**src/rtl/pmem_arbiter.sv**
```systemverilog
// Two-port physical-memory arbiter: serialises I-cache and D-cache line transactions onto one
// pmem port, round-robin on simultaneous requests, with a one-cycle bubble after each completion.
module pmem_arbiter #(
  parameter int ADDR_W = 32,
  parameter int LINE_W = 256
) (
  input  logic              clk,
  input  logic              rst,
  input  logic              i_pmem_read,
  input  logic [ADDR_W-1:0] i_pmem_address,
  output logic [LINE_W-1:0] i_pmem_rdata,
  output logic              i_pmem_resp,
  input  logic              d_pmem_read,
  input  logic              d_pmem_write,
  input  logic [ADDR_W-1:0] d_pmem_address,
  input  logic [LINE_W-1:0] d_pmem_wdata,
  output logic [LINE_W-1:0] d_pmem_rdata,
  output logic              d_pmem_resp,
  output logic              pmem_read,
  output logic              pmem_write,
  output logic [ADDR_W-1:0] pmem_address,
  output logic [LINE_W-1:0] pmem_wdata,
  input  logic [LINE_W-1:0] pmem_rdata,
  input  logic              pmem_resp,
  output logic [1:0]        dbg_state
);

  typedef enum logic [1:0] {
    IDLE    = 2'd0,
    GRANT_I = 2'd1,
    GRANT_D = 2'd2,
    DONE    = 2'd3
  } state_t;

  localparam logic LAST_I = 1'b0;
  localparam logic LAST_D = 1'b1;

  state_t            state_q, state_d;
  logic              last_q, last_d;
  logic              pmem_read_q, pmem_read_d;
  logic              pmem_write_q, pmem_write_d;
  logic [ADDR_W-1:0] pmem_address_q, pmem_address_d;
  logic [LINE_W-1:0] pmem_wdata_q, pmem_wdata_d;

  logic req_i;
  logic req_d;
  logic grant_d;

  assign req_i   = i_pmem_read;
  assign req_d   = d_pmem_read | d_pmem_write;
  // On a tie the side that did not win last time gets the port.
  assign grant_d = req_d & (~req_i | (last_q == LAST_I));

  always_comb begin
    state_d        = state_q;
    last_d         = last_q;
    pmem_read_d    = pmem_read_q;
    pmem_write_d   = pmem_write_q;
    pmem_address_d = pmem_address_q;
    pmem_wdata_d   = pmem_wdata_q;
    i_pmem_resp    = 1'b0;
    d_pmem_resp    = 1'b0;
    case (state_q)
      IDLE: begin
        if (grant_d) begin
          state_d        = GRANT_D;
          last_d         = LAST_D;
          pmem_address_d = d_pmem_address;
          pmem_wdata_d   = d_pmem_wdata;
          // A simultaneous read+write from the D side is issued as a write.
          pmem_write_d   = d_pmem_write;
          pmem_read_d    = ~d_pmem_write;
        end else if (req_i) begin
          state_d        = GRANT_I;
          last_d         = LAST_I;
          pmem_address_d = i_pmem_address;
          pmem_read_d    = 1'b1;
          pmem_write_d   = 1'b0;
        end
      end
      GRANT_I: begin
        if (pmem_resp) begin
          i_pmem_resp  = 1'b1;
          state_d      = DONE;
          pmem_read_d  = 1'b0;
          pmem_write_d = 1'b0;
        end
      end
      GRANT_D: begin
        if (pmem_resp) begin
          d_pmem_resp  = 1'b1;
          state_d      = DONE;
          pmem_read_d  = 1'b0;
          pmem_write_d = 1'b0;
        end
      end
      DONE: begin
        state_d = IDLE;
      end
      default: begin
        state_d = IDLE;
      end
    endcase
  end

  always_ff @(posedge clk or negedge rst) begin
    if (!rst) begin
      state_q        <= IDLE;
      last_q         <= LAST_I;
      pmem_read_q    <= 1'b0;
      pmem_write_q   <= 1'b0;
      pmem_address_q <= '0;
      pmem_wdata_q   <= '0;
    end else begin
      state_q        <= state_d;
      last_q         <= last_d;
      pmem_read_q    <= pmem_read_d;
      pmem_write_q   <= pmem_write_d;
      pmem_address_q <= pmem_address_d;
      pmem_wdata_q   <= pmem_wdata_d;
    end
  end

  assign pmem_read    = pmem_read_q;
  assign pmem_write   = pmem_write_q;
  assign pmem_address = pmem_address_q;
  assign pmem_wdata   = pmem_wdata_q;
  assign i_pmem_rdata = pmem_rdata;
  assign d_pmem_rdata = pmem_rdata;
  assign dbg_state    = state_q;

  always @(posedge clk) begin
    if (rst && (state_q == IDLE)) begin
      assert (!(d_pmem_read && d_pmem_write))
        else $warning("pmem_arbiter: d_pmem_read and d_pmem_write both set, issuing write");
    end
  end

endmodule

```
**config.mk**
```make
export PLATFORM = ihp-sg13g2
export DESIGN_NAME = pmem_arbiter
export DESIGN_NICKNAME = d
export VERILOG_FILES = /design/src/rtl/pmem_arbiter.sv
export SDC_FILE = /design/constraint.sdc
export NUM_CORES = 1
export LEC_CHECK = 0
export BUFFER_PORTS_ARGS = -buffer_cell sg13g2_buf_2
export CAP_MARGIN = 30
export CORE_AREA = 20 20 452 455
export DETAILED_ROUTE_END_ITERATION = 8
export DIE_AREA = 0 0 472 475
export PLACE_DENSITY = 0.44
export SYNTH_ARGS = -nofsm -noshare
export SYNTH_HDL_FRONTEND = slang
export SYNTH_SLANG_ARGS = --single-unit
```
**constraint.sdc**
```tcl
create_clock -name clk -period 1.7 [get_ports clk]
set_clock_uncertainty 0.2 [all_clocks]
set_input_delay 0.34 -clock clk [delete_from_list [all_inputs] [get_ports clk]]
set_output_delay 0.34 -clock clk [all_outputs]
set_load 0.02 [all_outputs]
```
==> out/metrics.yaml, run 1 <==
status: "finished clean"
cts_tree: "built"
final_common_cell: "buf_2"
syn_nets: 1777
critPathLaunchType: "flop"
start_util_pct: 13.7
dpl.hpwl_mm: 105
wl_metal3_mm: 48.5
crit_family: "buffers and inverters"
yosysTopAreaCell: "dfrbpq_1"
hold_depth: 2
pwr-share-seq_pct: 47.3
wire_per_inst_um: 73.0
netlist_top_cells_area: "dfrbpq_1, mux2_1, buf_1, buf_16, buf_8"
drt-total-wl_mm: 123
r2r-start: "dbg_state[1]"
drc: 0
die_y_um: 475
antenna_left: 0
viasPerCell: 6.04
share_comb_of_total_power_pct: 33.1
final_cells: 1682
avgSynthCellArea_sq_um: 21.4
clock-root-buffer: "buf_16"
track_usage_pct: 6.74
nWellTaps: 0
final_cell_mix: "buf_2, mux2_1, dfrbpq_1"
dp_cells: 1390
internal_power_mw: 23.8
core_area_sq_um: 186000
worst-path-buf-inv: 5
r2r_slack_ps: 140
yosys_warnings: 1
period_share_pct: 91.7
slowest_stage: "dfrbpq_1"
grt_overflow_total: 0
drv_fanout: 0
ios: 1388
finalHoldViolCount: 0
leakage_nw: 9820
p_sw_share_pct: 27.7
portBuffers: 619
nFillCells: 13100
synth_top_area_share_pct: 56.2
p_total_mw: 33.0
power.share.clock_pct: 19.6
antenna_cells: 0
crit_fanout: 8
wl_metal4_mm: 14.5
fmax_mhz: 641
cts_sinks: 293
rows: 114
grt_pass1_vias: 11600
multi_input_area_sq_um: 6070
clockBufferDepth: 3
worst_ep_arrival_time_ps: 1520
gp_congestion: 0.702
clkLatencyLatePin_ps: 280
path_clk_slew_ps: 20
synthCells: 1195
nets: 2262
seq_area_sq_um: 14400
cts_buffers: 46
hold_path_end: "pmem_wdata[190]"
peakVddDrop_uv: 14500
relSlewSlack_pct: 90.2
cp.required_ps: 1660
synth_cell_type_count: 21
reg2reg_to: "pmem_wdata[205]"
max_stage_delay_ps: 230
grt_pass1_wl_mm: 150
ys_seq_area_share_pct: 56.2
vias: 10200
grt_max_degree: 9
crit_path_cell_trace: "nor2_2, nand2_2, buf_4, buf_8, buf_8, buf_2, buf_2, mux2_1"
antenna_found_initial: 3
worst_pin_slew_ps: 246
layout_min_cycle_time_ps: 1560
finalSetupViolations: 0
ff2ff_path_depth: 8
switchingPower_mw: 9.13
hold_path_class: "in -> reg"
drt_iter0_drc: 342
htree_levels: 3
finalMaxSlewViolations: 0
p_per_area_nw_per_um2: 982
syn_to_final_growth_pct: 31.3
drv_cap: 0
ys_seq_elements: 293
worstHoldStart: "d_pmem_wdata[190]"
wl_metal2_mm: 59.6
drt-pass1-iter-count: 4
end_kind: "flop"
drive_gt1_share_pct: 43.8
dieArea_sq_um: 224000
path_class: "reg -> reg"
die_x_um: 472
syn_area_sq_um: 25600
## cells in the mapped netlist
| master | n |
|---|---|
| nand3_1 | 1 |
| inv_1 | 4 |
| nand2_2 | 2 |
| nor2_2 | 1 |
| buf_16 | 26 |
| or2_1 | 2 |
| nor2_1 | 5 |
| nor3_1 | 1 |
| buf_4 | 3 |
| buf_1 | 512 |
| buf_2 | 3 |
| a221oi_1 | 2 |
| and2_1 | 1 |
| nand2b_1 | 2 |
| buf_8 | 6 |
| nor2b_2 | 2 |
| o21ai_1 | 4 |
| mux2_1 | 320 |
| dfrbpq_1 | 293 |
| nand2_1 | 3 |
| a22oi_1 | 2 |
## worst max-delay path by stage
stage | slack, ps | endpoint | cells past startpoint | from
2_1_floorplan | 360 | pmem_wdata[100] | 8 | i_pmem_read
3_3_place_gp | -30 | pmem_wdata[166] | 8 | d_pmem_read
3_5_place_dp | -210 | pmem_wdata[197] | 9 | d_pmem_read
4_1_cts | 6 | pmem_wdata[161] | 7 | dbg_state[1]
5_1_grt | -0.5 | pmem_wdata[161] | 8 | dbg_state[1]
6_report | 140 | pmem_wdata[205] | 8 | dbg_state[1]
## registers in the layout, summed over array words and instances (netlist names)
name	flops
pmem_address	32
last_q	1
pmem_read	1
dbg_state	2
pmem_wdata	256
pmem_write	1
## routing by layer
layer / up-vias / track usage (%) / share of wire [%]
Metal2: 4969 / 14.6 / 49
Metal5: - / 0.00151 / 0.13
Metal3: 484 / 9.56 / 39
Metal1: 4670 / - / -
Metal4: 44 / 3.66 / 12
## area by class of cell
class	count	share of cell area [%]
flip-flops and latches	293	42.8
repair buffers	987	32.4
multi-input cells	348	18.1
clock buffers	50	6.69
inverters	4	0.0649
## per-stage QoR
stage | worst slack (ps) | instance area [sq um] | utilization (%) | hold slack, ps | setup TNS (ps)
floorplan | 357 | 25600 | - | 85.8 | 0
global placement | -27.5 | 27300 | 14.7 | 102 | -358
detailed placement | -214 | 27400 | 14.7 | 99.1 | -3860
CTS | 6.45 | 32900 | 17.7 | 0.183 | 0
global route | -0.461 | 33600 | 18.0 | 1.06 | -0.461
finish | 141 | 33600 | 18.0 | 74.5 | 0
## worst register-to-register path, stage by stage, from the launching register on
cell      delay, ps
dfrbpq_1        230
nor2_2          180
nand2_2          70
buf_4           100
buf_8            90
buf_8            80
buf_2           140
buf_2           180
mux2_1          160
## what timing repair did
action / CTS / global route
hold buffers: 204 / 36
setup buffers: 1 / 1
endpoints found under the hold margin: 204 / 36
pin swaps: 1 / 1
gates cloned: 0 / 0
resized for setup: 0 / 2
endpoints found under the setup margin: 11 / 28
## power groups by stage
stage / Combinational, mW / Sequential (mW) / Clock (mW)
floorplan: 5.36 / 17.1 / 0
global placement: 10.7 / 15.7 / 0
detailed placement: 10.8 / 15.7 / 0
CTS: 11.0 / 15.6 / 6.60
global route: 11.6 / 15.9 / 6.88
finish: 10.9 / 15.6 / 6.47
## logic make-up after synthesis
family	count (synthesis)	synth area share (%)
AND/OR/NAND/NOR	20	0.703
buffers and inverters	554	20.1
multiplexers	320	22.7
flip-flops	293	56.2
AO/OA/AOI/OAI	8	0.340
Note: power is estimated with default switching activity, not from simulation.
==> inputs of run 2 (changes only) <==
--- a/config.mk
+++ b/config.mk
@@ -10,7 +10,6 @@
 export CORE_AREA = 20 20 452 455
 export DETAILED_ROUTE_END_ITERATION = 8
 export DIE_AREA = 0 0 472 475
-export PLACE_DENSITY = 0.44
 export SYNTH_ARGS = -nofsm -noshare
 export SYNTH_HDL_FRONTEND = slang
 export SYNTH_SLANG_ARGS = --single-unit
==> out/metrics.yaml, run 2 (synthesis gave the netlist of run 1 again) <==
rsz0062_at_grt: "false"
gp_congestion: 0.616
max_stage_delay_ps: 250
dp_cells: 1385
critPathLaunchType: "flop"
crit_family: "buffers and inverters"
p_per_area_nw_per_um2: 1000
htree_levels: 3
wire_per_inst_um: 70.9
drive_gt1_share_pct: 44.3
peakVddDrop_uv: 8510
portBuffers: 619
dieArea_sq_um: 224000
drt_iter0_drc: 517
antenna_cells: 0
nets: 2236
grt_pass1_vias: 10900
largest_reg_flops: 256
cts_sinks: 293
grt_max_degree: 9
tns_ps: 0
rows: 114
drv_cap: 0
ios: 1388
grt_pass1_wl_mm: 143
worst_pin_slew_ps: 267
crit_fanout: 8
grt_overflow_total: 0
final_cells: 1656
layout_min_cycle_time_ps: 1570
die_y_um: 475
fmax_mhz: 636
clockBufferDepth: 3
fin_hold_ws_ps: 59.9
dpl.hpwl_mm: 96.2
path_clk_slew_ps: 30
cts_buffers: 46
worst_ep_arrival_time_ps: 1520
ctsResizeCount: 0
drc: 0
slowest_stage: "dfrbpq_1"
vias: 10200
final_cell_mix: "buf_2, mux2_1, dfrbpq_1"
worst-path-buf-inv: 3
leakage_nw: 9850
relSlewSlack_pct: 89.3
die_x_um: 472
cp.required_ps: 1650
antenna_left: 0
clkLatencyLatePin_ps: 270
crit_path_cell_trace: "nor2_2, nand2_2, buf_8, buf_4, buf_1, mux2_1"
track_usage_pct: 6.42
p_total_mw: 33.3
status: "finished clean"
nWellTaps: 0
drt-pass1-iter-count: 4
viasPerCell: 6.17
cts_tree: "built"
use_metal3_pct: 9.03
utilization_pct: 17.9
finalMaxSlewViolations: 0
syn_to_final_growth_pct: 30.1
hold_path_class: "in -> reg"
path_class: "reg -> reg"
use_metal2_pct: 14.2
grt-busiest-layer: "Metal2"
use_metal4_pct: 3.29
antenna_found_initial: 9
final_common_cell: "buf_2"
start_util_pct: 13.7
finalHoldViolCount: 0
finalSetupViolations: 0
period_share_pct: 92.5
end_kind: "flop"
clock-root-buffer: "buf_16"
core_area_sq_um: 186000
drt-total-wl_mm: 117
drv_fanout: 0
[run 2: what timing repair did]
item | 4_1_cts | 5_1_grt
setup buffers | 0 | 0
endpoints found under the hold margin | 147 | 74
hold buffers | 147 | 74
[run 2: through the flow]
step           setup WS, ps  cell area (sq um)
5_1_grt                23.7              33200
3_3_place_gp         -0.161              27400
3_5_place_dp           10.4              27400
4_1_cts                80.0              32000
2_1_floorplan           357              25600
6_report                127              33200
[run 2: cell type report]
cell class | count | area (sq um)
fillers | 13000 | 153000
multi-input cells | 348 | 6070
clock buffers | 50 | 2250
flip-flops and latches | 293 | 14400
inverters | 4 | 21.8
repair buffers | 961 | 10500
[run 2: worst paths after layout]
path                            slack (ps)       startpoint  cells after the start              end
worst max register to register         130     dbg_state[1]                      6  pmem_wdata[204]
max in group asynchronous              540              rst                      4  pmem_wdata[141]
worst max-delay path                   130     dbg_state[1]                      6  pmem_wdata[204]
worst min-delay path                    60  d_pmem_wdata[8]                      2    pmem_wdata[8]
worst min register to register         110       pmem_write                      2       pmem_write
min in group asynchronous              180              rst                      1  pmem_wdata[100]
[run 2: worst reg2reg max path, delay by kind of cell, from the launching register on]
kind          cells  stage delay, ps
simple gates      2             360
buf+inv           3             450
flops             1             250
mux               1             190
[run 2: power by group]
part / internal, mW / switching (mW)
Combinational: 5.43 / 5.88
Sequential: 14.2 / 1.33
Clock: 4.23 / 2.21
[run 2: layer usage]
| layer | part of all wire (%) | vias to the layer above | routed length, um |
|---|---|---|---|
| Metal5 | 0.23 | - | 276 |
| Metal4 | 12 | 56 | 13800 |
| Metal3 | 39 | 600 | 45900 |
| Metal2 | 49 | 4937 | 57600 |
| Metal1 | - | 4618 | - |
==> inputs of run 3 (changes only) <==
==> constraint.sdc (replaced) <==
create_clock -name clk -period 1.5 [get_ports clk]
set_clock_uncertainty 0.2 [all_clocks]
set_input_delay 0.3 -clock clk [delete_from_list [all_inputs] [get_ports clk]]
set_output_delay 0.3 -clock clk [all_outputs]
set_load 0.02 [all_outputs]
==> out/metrics.yaml, run 3 (synthesis gave the netlist of run 1 again) <==
switchingPower_mw: 10.7
gp_congestion: 0.613
rows: 114
antenna_left: 0
drt-pass1-iter-count: 4
antenna_found_initial: 11
start_util_pct: 13.7
final_cell_area_sq_um: 34500
hold_path_end: "pmem_address[19]"
internal_power_mw: 27.6
drt_iter0_drc: 606
cts_sinks: 293
power.share.clock_pct: 19.1
grt_max_degree: 9
relSlewSlack_pct: 89.9
path_clk_slew_ps: 30
drv_cap: 0
portBuffers: 619
grt_pass1_vias: 11600
peakVddDrop_uv: 12100
hold_depth: 3
core_area_sq_um: 186000
die_x_um: 472
finalHoldViolCount: 0
end_kind: "flop"
period_share_pct: 94.3
crit_start: "last_q"
cts_tree: "built"
rsz0062_at_grt: "false"
viasPerCell: 6.08
status: "finished clean"
worstHoldStart: "d_pmem_address[19]"
worst_slack_ps: 85.8
vias: 10400
final_cell_mix: "buf_2, mux2_1, dfrbpq_1"
cp.required_ps: 1470
crit_fanout: 8
grt_overflow_total: 0
final_common_cell: "buf_2"
largest_reg_flops: 256
wire_per_inst_um: 69.4
path_class: "reg -> reg"
die_y_um: 475
finalMaxSlewViolations: 0
critPathLaunchType: "flop"
p_per_area_nw_per_um2: 1110
tns_ps: 0
hold_path_class: "in -> reg"
track_usage_pct: 6.55
dpl.hpwl_mm: 96.6
nets: 2287
syn_to_final_growth_pct: 35.1
ios: 1388
clock-root-buffer: "buf_16"
r2r_slack_ps: 90
p_sw_share_pct: 27.9
drive_gt1_share_pct: 44.7
fmax_mhz: 707
ff2ff_path_depth: 8
share_comb_of_total_power_pct: 34.9
worst_pin_slew_ps: 254
layout_min_cycle_time_ps: 1410
worst_ep_arrival_time_ps: 1380
dp_slack_ps: -280
reg2reg_to: "pmem_address[9]"
antenna_cells: 0
drt-total-wl_mm: 118
pwr-share-seq_pct: 46.0
placed_area_sq_um: 28100
finalSetupViolations: 0
dieArea_sq_um: 224000
leakage_nw: 9810
grt_pass1_wl_mm: 146
drc: 0
htree_levels: 3
clockBufferDepth: 3
clkLatencyLatePin_ps: 280
r2r-start: "last_q"
drv_fanout: 0
nWellTaps: 0
cts_buffers: 46
==> run 3: changes by cell type in the layout (fill, tap and decap cells not counted) <==
cell and change:
dlygate4sd3_1 +35, buf_8 +23, buf_1 -11, buf_2 -11, buf_4 +11, buf_16 +4
dfrbpq_1 -2, dfrbpq_2 +2, nand2_1 -1, nand2_2 +1
==> run 3: power groups by stage <==
stage / registers [mW] / logic, mW / clock network [mW]
finish: 17.6 / 13.3 / 7.32
global route: 18.0 / 14.3 / 7.75
CTS: 17.6 / 13.6 / 7.46
detailed placement: 17.6 / 13.1 / 0
global placement: 17.6 / 13.0 / 0
floorplan: 19.4 / 6.07 / 0
==> run 3: routing by layer <==
metal / global-route usage [%] / wire length, um / vias to the layer above / share of wire [%]
Metal4: 3.45 / 14900 / 52 / 13
Metal1: - / - / 4731 / -
Metal2: 14.3 / 56700 / 4978 / 48
Metal3: 9.27 / 46600 / 622 / 39
Metal5: 0.00754 / 266 / - / 0.22
==> run 3: layout make-up <==
class / instances / area (sq um)
Fill cell: 12900 / 151000
Sequential cell: 293 / 14400
Timing Repair Buffer: 1012 / 11800
Multi-Input combinational cell: 348 / 6080
Clock buffer: 50 / 2250
Inverter: 4 / 21.8
==> run 3: critical path, stage by stage (launching register included) <==
cell      delay (ps)
dfrbpq_1         180
nand2_2           40
nor2b_2          140
buf_4            150
buf_8            100
buf_8             70
buf_4            120
mux2_1           180
mux2_1           110
==> run 3: how the worst max path moves through the flow <==
| stage | to | slack [ps] | depth (start not counted) |
|---|---|---|---|
| after floorplan | pmem_wdata[100] | 200 | 8 |
| after global placement | pmem_wdata[21] | -90 | 8 |
| after detailed placement | pmem_address[9] | -280 | 9 |
| after CTS | d_pmem_resp | -0.3 | 3 |
| after global routing | i_pmem_resp | 3 | 4 |
| final | pmem_address[9] | 90 | 8 |
==> run 3: what timing repair did <==
action	in CTS	in global routing
endpoints found under the setup margin	9	23
setup buffers	0	1
endpoints found under the hold margin	252	4
gates cloned	0	0
hold buffers	252	4
pin swaps	0	1
resized for setup	2	6
==> run 3: metrics by stage <==
step | util, % | cells | power (mW) | hold WS [ps]
after global routing | 18.6 | 1707 | 40.0 | 25.0
final | 18.6 | 1707 | 38.3 | 95.5
after floorplan | - | 1195 | 25.5 | 85.8
after global placement | 15.1 | 1397 | 30.6 | 90.0
after CTS | 18.5 | 1702 | 38.6 | 7.15
after detailed placement | 15.1 | 1400 | 30.8 | 101
